$ cat config.mk
export PLATFORM = asap7
export DESIGN_NAME = mem_arbiter
export DESIGN_NICKNAME = d
export VERILOG_FILES = /design/src/rtl/mem_arbiter_pkg.sv /design/src/rtl/mem_arbiter_rr_arb2.sv /design/src/rtl/mem_arbiter.sv
export SDC_FILE = /design/constraint.sdc
export NUM_CORES = 1
export LEC_CHECK = 0
export BUFFER_PORTS_ARGS = -buffer_cell BUFx2_ASAP7_75t_R
export CAP_MARGIN = 40
export CORE_UTILIZATION = 50
export CORNER = TC
export DETAILED_ROUTE_END_ITERATION = 7
export GPL_TIMING_DRIVEN = 0
export PLACE_DENSITY = 0.82
export SLEW_MARGIN = 20
export SYNTH_ARGS = -nofsm -noshare
export SYNTH_HDL_FRONTEND = slang
export SYNTH_HIERARCHICAL = 1
export SYNTH_MINIMUM_KEEP_SIZE = 0
export SYNTH_SLANG_ARGS = --single-unit
$ cat constraint.sdc
# times in ps, capacitances in fF
create_clock -name clk -period 590 [get_ports clk]
set_input_delay 118 -clock clk [delete_from_list [all_inputs] [get_ports clk]]
set_output_delay 118 -clock clk [all_outputs]
set_load 5 [all_outputs]
$ cat src/rtl/mem_arbiter_pkg.sv
// Shared definitions for the two-port data-memory arbiter: FSM encoding,
// data-memory geometry defaults and the address window check.
package mem_arbiter_pkg;

    typedef enum logic [1:0] {
        IDLE   = 2'd0,
        ACCESS = 2'd1,
        RESP   = 2'd2
    } state_t;

    localparam int unsigned DEF_BASE_ADDR = 1024;
    localparam int unsigned DEF_DEPTH     = 64;

    // Word-aligned and inside [base, base + 4*depth); 33-bit compare so a
    // window touching the top of the address space cannot wrap.
    function automatic logic addr_in_range(
        input logic [31:0] addr,
        input int unsigned base,
        input int unsigned depth
    );
        logic [32:0] a;
        logic [32:0] lo;
        logic [32:0] hi;
        a  = {1'b0, addr};
        lo = {1'b0, base};
        hi = {1'b0, base} + {1'b0, depth << 2};
        return (a >= lo) && (a < hi) && (addr[1:0] == 2'b00);
    endfunction

endpackage

$ cat src/rtl/mem_arbiter_rr_arb2.sv
// Two-way round-robin selector: one-hot grant, the port not granted last
// wins a tie.
module rr_arb2 (
    input  logic [1:0] req,
    input  logic       last,
    output logic [1:0] grant
);

    always_comb begin
        grant = 2'b00;
        unique case (req)
            2'b01:   grant = 2'b01;
            2'b10:   grant = 2'b10;
            2'b11:   grant = last ? 2'b01 : 2'b10;
            default: grant = 2'b00;
        endcase
    end

endmodule

$ cat src/rtl/mem_arbiter.sv
// Two-port (CPU / DMA) arbiter in front of a single-ported data memory.
// One access per three cycles: IDLE latches a winner, ACCESS strobes memory, RESP acks.
module mem_arbiter
    import mem_arbiter_pkg::*;
#(
    parameter int unsigned BASE_ADDR = DEF_BASE_ADDR,
    parameter int unsigned DEPTH     = DEF_DEPTH
) (
    input  logic        clk,
    input  logic        rst,
    input  logic        req0,
    input  logic        req1,
    input  logic        we0,
    input  logic        we1,
    input  logic [31:0] addr0,
    input  logic [31:0] addr1,
    input  logic [31:0] wdata0,
    input  logic [31:0] wdata1,
    output logic        ack0,
    output logic        ack1,
    output logic        err0,
    output logic        err1,
    output logic [31:0] rdata,
    output logic        mem_read,
    output logic        mem_write,
    output logic [31:0] mem_addr,
    output logic [31:0] mem_data,
    input  logic [31:0] mem_result
);

    state_t      state_reg;
    state_t      state_next;

    logic        we_reg;
    logic [31:0] addr_reg;
    logic [31:0] wdata_reg;
    logic        port_reg;
    logic        oor_reg;
    logic        last_reg;
    logic [31:0] rdata_reg;

    logic [1:0]  grant;
    logic        any_grant;
    logic        win_port;
    logic        win_we;
    logic [31:0] win_addr;
    logic [31:0] win_wdata;

    rr_arb2 u_rr_arb2 (
        .req   ({req1, req0}),
        .last  (last_reg),
        .grant (grant)
    );

    assign any_grant = grant[0] | grant[1];
    assign win_port  = grant[1];
    assign win_we    = win_port ? we1    : we0;
    assign win_addr  = win_port ? addr1  : addr0;
    assign win_wdata = win_port ? wdata1 : wdata0;

    always_ff @(posedge clk or posedge rst) begin
        if (rst) begin
            state_reg <= IDLE;
        end else begin
            state_reg <= state_next;
        end
    end

    always_comb begin
        state_next = state_reg;
        unique case (state_reg)
            IDLE:    if (any_grant) state_next = ACCESS;
            ACCESS:  state_next = RESP;
            RESP:    state_next = IDLE;
            default: state_next = IDLE;
        endcase
    end

    // Request is captured only when leaving IDLE, so later req changes
    // (including an early drop) do not affect the transaction in flight.
    always_ff @(posedge clk or posedge rst) begin
        if (rst) begin
            we_reg    <= 1'b0;
            addr_reg  <= '0;
            wdata_reg <= '0;
            port_reg  <= 1'b0;
            oor_reg   <= 1'b0;
        end else if (state_reg == IDLE && any_grant) begin
            we_reg    <= win_we;
            addr_reg  <= win_addr;
            wdata_reg <= win_wdata;
            port_reg  <= win_port;
            oor_reg   <= !addr_in_range(win_addr, BASE_ADDR, DEPTH);
        end
    end

    always_ff @(posedge clk or posedge rst) begin
        if (rst) begin
            rdata_reg <= '0;
        end else if (state_reg == ACCESS) begin
            if (oor_reg) begin
                rdata_reg <= '0;
            end else if (!we_reg) begin
                rdata_reg <= mem_result;
            end
        end
    end

    // Pointer starts at 1 so that port 0 takes the first tie after reset.
    always_ff @(posedge clk or posedge rst) begin
        if (rst) begin
            last_reg <= 1'b1;
        end else if (state_reg == RESP) begin
            last_reg <= port_reg;
        end
    end

    always_comb begin
        mem_read  = 1'b0;
        mem_write = 1'b0;
        mem_addr  = '0;
        mem_data  = '0;
        if (state_reg == ACCESS) begin
            mem_addr = addr_reg;
            if (!oor_reg) begin
                mem_read  = !we_reg;
                mem_write = we_reg;
            end
            if (we_reg) begin
                mem_data = wdata_reg;
            end
        end
    end

    assign ack0  = (state_reg == RESP) && !port_reg;
    assign ack1  = (state_reg == RESP) &&  port_reg;
    assign err0  = ack0 && oor_reg;
    assign err1  = ack1 && oor_reg;
    assign rdata = rdata_reg;

endmodule

==> flow_summary.json, run 1 <==
{
  "start_util_pct": 50.5,
  "outcome": "complete, no violations",
  "path_cells": "INVx1 -> NAND2x1 -> INVx2 -> AND3x1 -> BUFx3 -> BUFx2",
  "drv_cap": 0,
  "fin_skew_ps": 4.10,
  "detail_route.iter0.violations": 98,
  "grt_pass1_wl_um": 3150,
  "synth_common_cells": "INVx1 (108), DFFASRHQNx1 (102), NAND2x1 (67), NOR2x1 (67), AOI21x1 (65)",
  "ctsRootBufferMaster": "BUFx4",
  "wl_per_cell_um": 1.95,
  "period_minus_slack_ps": 453,
  "critPathLaunchType": "flip-flop",
  "drt-total-wl_um": 2080,
  "crit_slowest_cell": "DFFASRHQNx1",
  "worstHoldPathType": "in -> async",
  "synth_top_area_share_pct": 47.3,
  "clkTransAtPathRegs_ps": 30,
  "leakagePower_nw": 81.0,
  "peakVddDrop_v": 0.00249,
  "firstDrtPassIters": 4,
  "syn_to_final_growth_pct": 35.9,
  "viasPerCell": 6.39,
  "setup_viol": 0,
  "gp_congestion": 0.595,
  "design.die.area_um2": 219,
  "async_flop_share_pct": 100,
  "synth_top_area_cell": "DFFASRHQNx1",
  "cts_setup_buffers": 0,
  "cp-startpoint": "state_reg[0]$_DFFE_PP0P_",
  "whs_ps": 56.5,
  "die_h_um": 14.8,
  "yosysMostFrequentCell": "INVx1",
  "cp_slowest_stage_delay_ps": 80,
  "pwr-share-comb_pct": 52.1,
  "grt_usage_pct": 11.5,
  "ys_ff_latch": 102,
  "seq_area_frac_synth_pct": 47.3,
  "grt_max_degree": 42,
  "clock-sinks": 102,
  "htreeDepth": 3,
  "vias": 6807,
  "crit_type": "reg -> out",
  "fmax_mhz": 2210,
  "hold_viol": 0,
  "yosysUniqueCellTypes": 23,
  "cp.arrival_ps": 335,
  "switching_power_w": 0.000451,
  "cts_tree": "built",
  "cp-end-kind": "output pin",
  "pwr-share-seq_pct": 36.0,
  "tightest_slew_ps": 66.6,
  "p_int_w": 0.000528,
  "ant_nets": 0,
  "gr-total-overflow": 0,
  "clockBufferDepth": 2,
  "hold_buffers": 0,
  "slew_viol_final": 0,
  "grt_setup_unrepaired": "no",
  "syn_area_um2": 81.7,
  "final_layout_size_suffix_gt1_share_pct": 44.6,
  "path_max_fanout": 10,
  "cp.required_ps": 472,
  "synthFlopType": "DFFASRHQNx1",
  "drt_drc_violations_left": 0,
  "die_x_um": 14.8,
  "cts_resized": 0,
  "powerDensity_nw_per_um2": 8820,
  "numCtsBuffers": 9,
  "io_pins": 268,
  "grt_pass1_vias": 6223,
  "synth_area_leaders": "DFFASRHQNx1 (47%), AOI21x1 (9.3%), OA211x2 (9.1%)",
  "insertion_delay_ps": 66,
  "port_buffers": 267,
  "max_slew_margin_pct": 79.2,
  "avgSynthCellArea_um2": 0.140,
  "post-route-util_pct": 68.6,
  "worst-path-buf-inv": 4,
  "core_area_um2": 162,
  "p_clk_share_pct": 11.9,
  "yosysWarnings": 33,
  "rows": 47,
  "swShare_pct": 46.0,
  "synthCells": 585,
  "period_share_pct": 76.9,
  "antenna_cells": 0,
  "critical_path.top_delay_family": "buffers and inverters",
  "fin_nets": 1132,
  "regToRegStartpoint": "last_reg$_DFFE_PP1P_",
  "dp_hpwl_um": 1690
}
-- area by class of cell --
| cell class | instances | area (µm²) |
|---|---|---|
| Fill cell | 891 | 50.7 |
| Buffer | 43 | 3.19 |
| Inverter | 110 | 4.88 |
| Clock inverter | 3 | 0.306 |
| Clock buffer | 13 | 1.47 |
| Multi-Input combinational cell | 329 | 34.9 |
| Timing Repair Buffer | 269 | 20.3 |
| Tap cell | 94 | 2.74 |
| Tie cell | 102 | 4.46 |
| Sequential cell | 102 | 38.7 |
-- path summary, 6_finish.rpt --
check,endpoint,slack (ps),cells after the start
setup / recovery,mem_read,137,6
hold / removal,rdata[18]$_DFFE_PP0P_,57,2
setup reg to reg,wdata_reg[20]$_DFFE_PP0P_,283,8
hold reg to reg,addr_reg[4]$_DFFE_PP0P_,58,1
max in group asynchronous,last_reg$_DFFE_PP1P_,409,4
min in group clk,addr_reg[4]$_DFFE_PP0P_,58,1
-- layer usage --
| layer | global-route usage, % | wire, µm | up-vias |
|---|---|---|---|
| M5 | 4.07 | 117 | 0 |
| M1 | - | - | 2580 |
| M7 | 0 | 0 | - |
| M3 | 21.4 | 922 | 553 |
| M6 | 0 | 0 | 0 |
| M4 | 6.48 | 359 | 135 |
| M2 | 25.2 | 677 | 3539 |
-- stage by stage --
stage	TNS [ps]	instances	instance area [µm²]	total power, W	setup WS (ps)
finish	0	1065	111	0.000979	137
global route	0	1065	111	0.00102	117
CTS	0	1065	111	0.000984	135
detailed placement	0	1049	109	0.000872	211
global placement	-39.5	1047	108	0.000867	-39.5
floorplan	0	686	86.1	0.000742	83.1
-- power by group through the flow --
stage | Combinational (W) | Clock [W] | Sequential [W]
after floorplan | 0.000389 | 0 | 0.000353
after global placement | 0.000508 | 0 | 0.000359
after detailed placement | 0.000514 | 0 | 0.000359
after CTS | 0.000513 | 0.000118 | 0.000353
after global routing | 0.000534 | 0.000124 | 0.000358
final | 0.000510 | 0.000116 | 0.000353
-- placed cells by master (no fill, tap or decap), types with 3 or more instances in the layout --
cell type | netlist | layout
NAND2x1 | 67 | 67
TIEHIx1 | 1 | 102
AOI21x1 | 65 | 65
INVx1 | 108 | 107
BUFx4 | 0 | 9
DFFASRHQNx1 | 102 | 102
NOR2x1 | 67 | 67
AND2x2 | 3 | 3
OA21x2 | 5 | 5
AND3x1 | 4 | 4
OA211x2 | 64 | 64
AO22x1 | 3 | 3
BUFx2 | 39 | 308
BUFx3 | 4 | 4
OR5x1 | 10 | 10
OR3x1 | 6 | 6
AO22x2 | 29 | 29
-- kinds of logic (layout without fill, tap and decap cells) --
group | Yosys count | after routing | synth area share (%)
and+or+nand+nor | 158 | 158 | 17.3
DFF | 102 | 102 | 47.3
buffers and inverters | 153 | 438 | 9.83
AOI/OAI and AO/OA | 171 | 171 | 25.5
other | 1 | 102 | 0.0535
No activity file was read; power rests on OpenSTA's default activity.
==> run 2: changes to the inputs <==
--- a/config.mk
+++ b/config.mk
@@ -5,13 +5,14 @@
 export SDC_FILE = /design/constraint.sdc
 export NUM_CORES = 1
 export LEC_CHECK = 0
+export ABC_AREA = 1
 export BUFFER_PORTS_ARGS = -buffer_cell BUFx2_ASAP7_75t_R
 export CAP_MARGIN = 40
-export CORE_UTILIZATION = 50
+export CORE_UTILIZATION = 51
 export CORNER = TC
 export DETAILED_ROUTE_END_ITERATION = 7
 export GPL_TIMING_DRIVEN = 0
-export PLACE_DENSITY = 0.82
+export PLACE_DENSITY = 0.83
 export SLEW_MARGIN = 20
 export SYNTH_ARGS = -nofsm -noshare
 export SYNTH_HDL_FRONTEND = slang
==> constraint.sdc (replaced) <==
# times in ps, capacitances in fF
create_clock -name clk -period 470 [get_ports clk]
set_input_delay 94 -clock clk [delete_from_list [all_inputs] [get_ports clk]]
set_output_delay 94 -clock clk [all_outputs]
set_load 5 [all_outputs]
==> run 2 against run 1 <==
Clock-buffer cell count fell by 1. Sequential cell count stayed put. Clock power grew 24%. Final cell count rose by 8.3%. Clock skew is 0.30 ps higher. Largest power group unchanged. Via count up 5.6%. Largest cell class unchanged. Global-route usage increased by 0.38 points. Non-clock buffer count up 5. Power up 21%. Wire length up 5.5%.
==> flow_summary.json, run 2 <==
{
  "ctsRootBufferMaster": "BUFx4",
  "design.die.area_um2": 224,
  "drt-m2-wl_um": 743,
  "cts_tree": "built",
  "drv_cap": 0,
  "crit_type": "reg -> out",
  "clockBufferDepth": 2,
  "fin_tns_setup_ps": 0,
  "syn_to_final_growth_pct": 34.1,
  "synth_compound_area_share_pct": 17.5,
  "viasPerCell": 6.24,
  "fin_nets": 1220,
  "cp.arrival_ps": 337,
  "grt_max_degree": 49,
  "period_minus_slack_ps": 431,
  "vias": 7190,
  "start_util_pct": 52.4,
  "ys_ff_latch": 102,
  "wl_m3_um": 983,
  "slew_viol_final": 0,
  "layout_commonest_cell": "BUFx2",
  "synth_area_leaders": "DFFASRHQNx1 (45%), NOR2x1 (11%), AO21x1 (9.0%)",
  "synth_common_cells": "INVx1 (103), NOR2x1 (103), DFFASRHQNx1 (102)",
  "m4_wirelength_um": 342,
  "grt_usage_pct": 11.9,
  "outcome": "complete, no violations",
  "die_h_um": 15.0,
  "gp_congestion": 0.590,
  "post-route-util_pct": 70.2,
  "synth-simple-area-share_pct": 27.2,
  "register_area_um2": 38.7,
  "fmax_mhz": 2320,
  "cp-end-kind": "output pin",
  "antenna_cells": 0,
  "port_buffers": 267,
  "detail_route.iter0.violations": 135,
  "r2r_end": "oor_reg$_DFFE_PP0P_",
  "synthCells": 673,
  "multi_input_area_um2": 38.4,
  "critPathLaunchType": "flip-flop",
  "rrSetupSlack_ps": 178,
  "grt_pass1_wl_um": 3430,
  "wl_per_cell_um": 1.90,
  "firstDrtPassIters": 4,
  "cts_setup_buffers": 0,
  "synth_comb_area_leader": "simple AND/OR/NAND/NOR gates",
  "final_layout_size_suffix_gt1_share_pct": 37.6,
  "die_x_um": 15.0,
  "fill_cells": 959,
  "layout_common_cells": "BUFx2 (301), NOR2x1 (103), INVx1 (102), DFFASRHQNx1 (102), TIEHIx1 (102)",
  "synth_top_area_share_pct": 45.1,
  "regToRegStartpoint": "last_reg$_DFFE_PP1P_",
  "dp_hpwl_um": 1780,
  "io_pins": 268,
  "grt_setup_unrepaired": "no",
  "avgSynthCellArea_um2": 0.127,
  "clock-sinks": 102,
  "path_max_fanout": 10,
  "final_area_um2": 115,
  "ant_nets": 0,
  "yosysWarnings": 33,
  "fin_skew_ps": 4.39,
  "cp.required_ps": 376,
  "leakagePower_nw": 82.7,
  "powerDensity_nw_per_um2": 10300,
  "setup_viol": 0,
  "synth_top_area_cell": "DFFASRHQNx1",
  "syn_area_um2": 85.8,
  "cts_resized": 0,
  "synthXorXnorAreaFrac_pct": 0,
  "top_layer_used": "M5",
  "tightest_slew_ps": 66.8,
  "seq_area_frac_synth_pct": 45.1,
  "hold_buffers": 0,
  "clkTransAtPathRegs_ps": 30,
  "rows": 47,
  "drt-total-wl_um": 2190,
  "yosysUniqueCellTypes": 22,
  "gr-total-overflow": 0,
  "rr_worst_depth": 10,
  "yosys.area_share.adder_pct": 0,
  "period_share_pct": 91.6,
  "synthFlopType": "DFFASRHQNx1",
  "peakVddDrop_v": 0.00346,
  "numCtsBuffers": 9,
  "core_area_um2": 164,
  "max_slew_margin_pct": 79.1,
  "hold_viol": 0,
  "worstHoldPathType": "in -> async",
  "drt_drc_violations_left": 0,
  "grt_pass1_vias": 6810,
  "dpl_cell_area_um2": 113,
  "htreeDepth": 3,
  "async_flop_share_pct": 100,
  "insertion_delay_ps": 66
}
-- run 2: logic make-up (layout without fill, tap and decap cells) --
kind of cell / count (synthesis) / count (layout)
other: 1 / 102
buffers and inverters: 155 / 440
flip-flops: 102 / 102
AO/OA/AOI/OAI: 151 / 151
AND/OR/NAND/NOR: 264 / 264
-- run 2: metrics by stage --
stage / setup WS (ps) / hold slack, ps / cells / total power [W]
floorplan: 148 / 56.7 / 774 / 0.000912
global placement: 111 / 58.0 / 1135 / 0.00104
detailed placement: 115 / 58.3 / 1137 / 0.00105
CTS: 38.3 / 27.3 / 1153 / 0.00119
global route: 22.9 / 25.6 / 1153 / 0.00123
finish: 39.4 / 28.9 / 1153 / 0.00119
-- run 2: area by class of cell --
type | instances | area share [%]
Inverter | 107 | 4.16
Buffer | 48 | 3.43
Multi-Input combinational cell | 415 | 33.4
Tie cell | 102 | 3.88
Clock buffer | 12 | 1.19
Sequential cell | 102 | 33.6
Timing Repair Buffer | 269 | 17.7
Clock inverter | 4 | 0.304
Tap cell | 94 | 2.38
-- run 2: critical path, stage by stage, from the launching register on --
cell         delay [ps]
DFFASRHQNx1          67
INVx1                19
NAND2x1              28
INVx1                28
BUFx3                31
BUFx2                36
AND3x1               31
BUFx2                28
-- run 2: worst max path at each step --
stage | startpoint | end | slack, ps | cells past startpoint
6_report | state_reg[0]$_DFFE_PP0P_ | mem_data[21] | 39 | 7
5_1_grt | state_reg[0]$_DFFE_PP0P_ | mem_data[22] | 23 | 7
4_1_cts | state_reg[0]$_DFFE_PP0P_ | mem_data[19] | 38 | 7
3_5_place_dp | state_reg[0]$_DFFE_PP0P_ | mem_data[13] | 115 | 7
3_3_place_gp | rst | last_reg$_DFFE_PP1P_ | 111 | 2
2_1_floorplan | state_reg[0]$_DFFE_PP0P_ | mem_data[10] | 148 | 6
-- run 2: report_power, final --
group	switching, W	total, W	internal [W]	leakage [nW]
sequential	0.0000687	0.000405	0.000336	16.4
clock	0.0000865	0.000144	0.0000572	2.10
combinational	0.000385	0.000640	0.000254	64.2
-- run 2: per-layer routing --
metal  up-vias  GRT usage, %
M6           0             0
M2        3670          26.4
M7           -             0
M1        2794             -
M3         588          22.3
M4         138          6.03
M5           0          4.07
==> run 3: changes to the inputs <==
--- a/config.mk
+++ b/config.mk
@@ -8,11 +8,12 @@
 export ABC_AREA = 1
 export BUFFER_PORTS_ARGS = -buffer_cell BUFx2_ASAP7_75t_R
 export CAP_MARGIN = 40
-export CORE_UTILIZATION = 51
+export CORE_UTILIZATION = 55
 export CORNER = TC
 export DETAILED_ROUTE_END_ITERATION = 7
 export GPL_TIMING_DRIVEN = 0
-export PLACE_DENSITY = 0.83
+export PLACE_DENSITY = 0.88
+export SKIP_LAST_GASP = 1
 export SLEW_MARGIN = 20
 export SYNTH_ARGS = -nofsm -noshare
 export SYNTH_HDL_FRONTEND = slang
==> constraint.sdc (replaced) <==
# times in ps, capacitances in fF
create_clock -name clk -period 520 [get_ports clk]
set_input_delay 104 -clock clk [delete_from_list [all_inputs] [get_ports clk]]
set_output_delay 104 -clock clk [all_outputs]
set_load 5 [all_outputs]
==> run 3 against run 2 <==
Core utilization rose by 5.8 points. Worst hold slack improved by 15 ps. Via count rose by 1.1%. Worst setup slack gained 30 ps. Critical path depth unchanged. Sequential power is 9.9% lower. Clock skew is 0.67 ps higher. First-iteration DRC count grew 14%. Die area is 6.3% lower. Largest cell class unchanged. Largest power group unchanged. Highest routed layer unchanged.
==> flow_summary.json, run 3 (synthesis gave the netlist of run 2 again) <==
{
  "outcome": "complete, no violations",
  "pwr-share-seq_pct": 34.3,
  "fmax_mhz": 2220,
  "die_h_um": 14.5,
  "crit_type": "reg -> out",
  "cp.arrival_ps": 347,
  "critPathLaunchType": "flip-flop",
  "dp_hpwl_um": 1730,
  "clock-sinks": 102,
  "drv_cap": 0,
  "layout_commonest_cell": "BUFx2",
  "fill_cells": 831,
  "grt_usage_pct": 12.4,
  "syn_to_final_growth_pct": 33.8,
  "m4_wirelength_um": 375,
  "cts_setup_buffers": 0,
  "pwr-share-comb_pct": 54.0,
  "critical_path.top_delay_family": "buffers and inverters",
  "peakVddDrop_v": 0.00279,
  "path_max_fanout": 10,
  "vias": 7270,
  "swShare_pct": 45.8,
  "io_pins": 268,
  "worstHoldPathType": "in -> async",
  "core_area_um2": 151,
  "cp-startpoint": "state_reg[0]$_DFFE_PP0P_",
  "layout_common_cells": "BUFx2 (300), NOR2x1 (103), INVx1 (102), DFFASRHQNx1 (102), TIEHIx1 (102)",
  "clkTransAtPathRegs_ps": 30,
  "ctsRootBufferMaster": "BUFx4",
  "powerDensity_nw_per_um2": 9270,
  "multi_input_area_um2": 38.4,
  "worst-path-buf-inv": 5,
  "regToRegStartpoint": "last_reg$_DFFE_PP1P_",
  "crit_slowest_cell": "DFFASRHQNx1",
  "design.die.area_um2": 210,
  "max_slew_margin_pct": 74.6,
  "fin_cells": 1149,
  "register_area_um2": 38.7,
  "grt_pass1_wl_um": 3320,
  "start_util_pct": 56.9,
  "gr-total-overflow": 0,
  "clockBufferDepth": 2,
  "post-route-util_pct": 76.1,
  "drt-total-wl_um": 2130,
  "numCtsBuffers": 9,
  "firstDrtPassIters": 4,
  "cp-end-kind": "output pin",
  "ant_nets": 0,
  "drt_drc_violations_left": 0,
  "port_buffers": 267,
  "wl_m3_um": 931,
  "cp_slowest_stage_delay_ps": 69,
  "p_int_w": 0.000577,
  "path_cells": "INVx1 -> NAND2x1 -> INVx1 -> BUFx3 -> BUFx2 -> AND3x1 -> BUFx2",
  "drt-m2-wl_um": 665,
  "grt_setup_unrepaired": "no",
  "dp.cells": 1133,
  "htreeDepth": 3,
  "hold_viol": 0,
  "detail_route.iter0.violations": 154,
  "cts_tree": "built",
  "setup_viol": 0,
  "dpl_cell_area_um2": 113,
  "final_area_um2": 115,
  "period_share_pct": 86.7,
  "viasPerCell": 6.33,
  "cts_resized": 0,
  "tightest_slew_ps": 81.4,
  "fin_skew_ps": 5.06,
  "cp.required_ps": 416,
  "slew_viol_final": 0,
  "hold_buffers": 0,
  "fin_tns_setup_ps": 0,
  "die_x_um": 14.5,
  "period_minus_slack_ps": 451,
  "fin_nets": 1220,
  "insertion_delay_ps": 67,
  "wl_per_cell_um": 1.85,
  "p_clk_share_pct": 11.7,
  "leakagePower_nw": 82.2,
  "grt_pass1_vias": 6985,
  "antenna_cells": 0,
  "final_layout_size_suffix_gt1_share_pct": 37.6,
  "grt_max_degree": 39,
  "gp_congestion": 0.603,
  "rows": 45,
  "switching_power_w": 0.000488
}
## run 3: cell count changes in the layout (fill, tap and decap cells not counted)
| cell | delta |
|---|---|
| INVx6 | +1 |
| INVx4 | +1 |
| CKINVDCx5p33 | +1 |
| INVx5 | -2 |
| BUFx10 | -1 |
| INVx3 | +1 |
| BUFx16f | +2 |
| BUFx2 | -1 |
| BUFx24 | -2 |
## run 3: worst register-to-register path: stages, from the launching register on
cell and delay [ps]:
DFFASRHQNx1 60, INVx1 19, AOI21x1 17, BUFx6f 24, NOR2x2 27, NOR2x2 30, BUFx4f 35, BUFx3 36
OA21x2 30
## run 3: cell type report
cell class,count,area share (%)
sequential,102,33.7
tap,90,2.29
timing repair buffer,269,17.5
clock buffer,10,0.952
tie,102,3.89
clock inverter,6,0.648
buffer,48,3.44
inverter,107,4.17
multi-input combinational,415,33.4
## run 3: per-layer routing
metal  part of all wire (%)  global-route usage, %
M6                        0                      0
M5                      7.2                   5.76
M7                        0                      0
M2                       31                   26.6
M4                       18                   6.07
M3                       44                   23.0
## run 3: final timing paths
path	slack, ps	end	cells past startpoint
max	69	mem_data[19]	7
min	44	rdata[24]$_DFFE_PP0P_	2
max reg2reg	226	addr_reg[1]$_DFFE_PP0P_	8
min reg2reg	57	addr_reg[13]$_DFFE_PP0P_	1
max in group asynchronous	359	addr_reg[4]$_DFFE_PP0P_	4
min in group clk	54	rdata[9]$_DFFE_PP0P_	2
## run 3: through the flow
stage | worst slack [ps] | hold slack, ps | power (W)
6_report | 69.4 | 43.9 | 0.00106
5_1_grt | 55.3 | 42.4 | 0.00110
4_1_cts | 68.9 | 46.6 | 0.00107
3_5_place_dp | 149 | 58.4 | 0.000945
3_3_place_gp | -82.9 | 57.8 | 0.000938
2_1_floorplan | 27.1 | 56.7 | 0.000825
## run 3: power groups by stage
stage                     clock network [W]  logic (W)  registers [W]
after global placement                    0   0.000567       0.000371
after CTS                          0.000126   0.000575       0.000365
final                              0.000125   0.000575       0.000365
after detailed placement                  0   0.000574       0.000371
after global routing               0.000132   0.000603       0.000370
after floorplan                           0   0.000459       0.000366
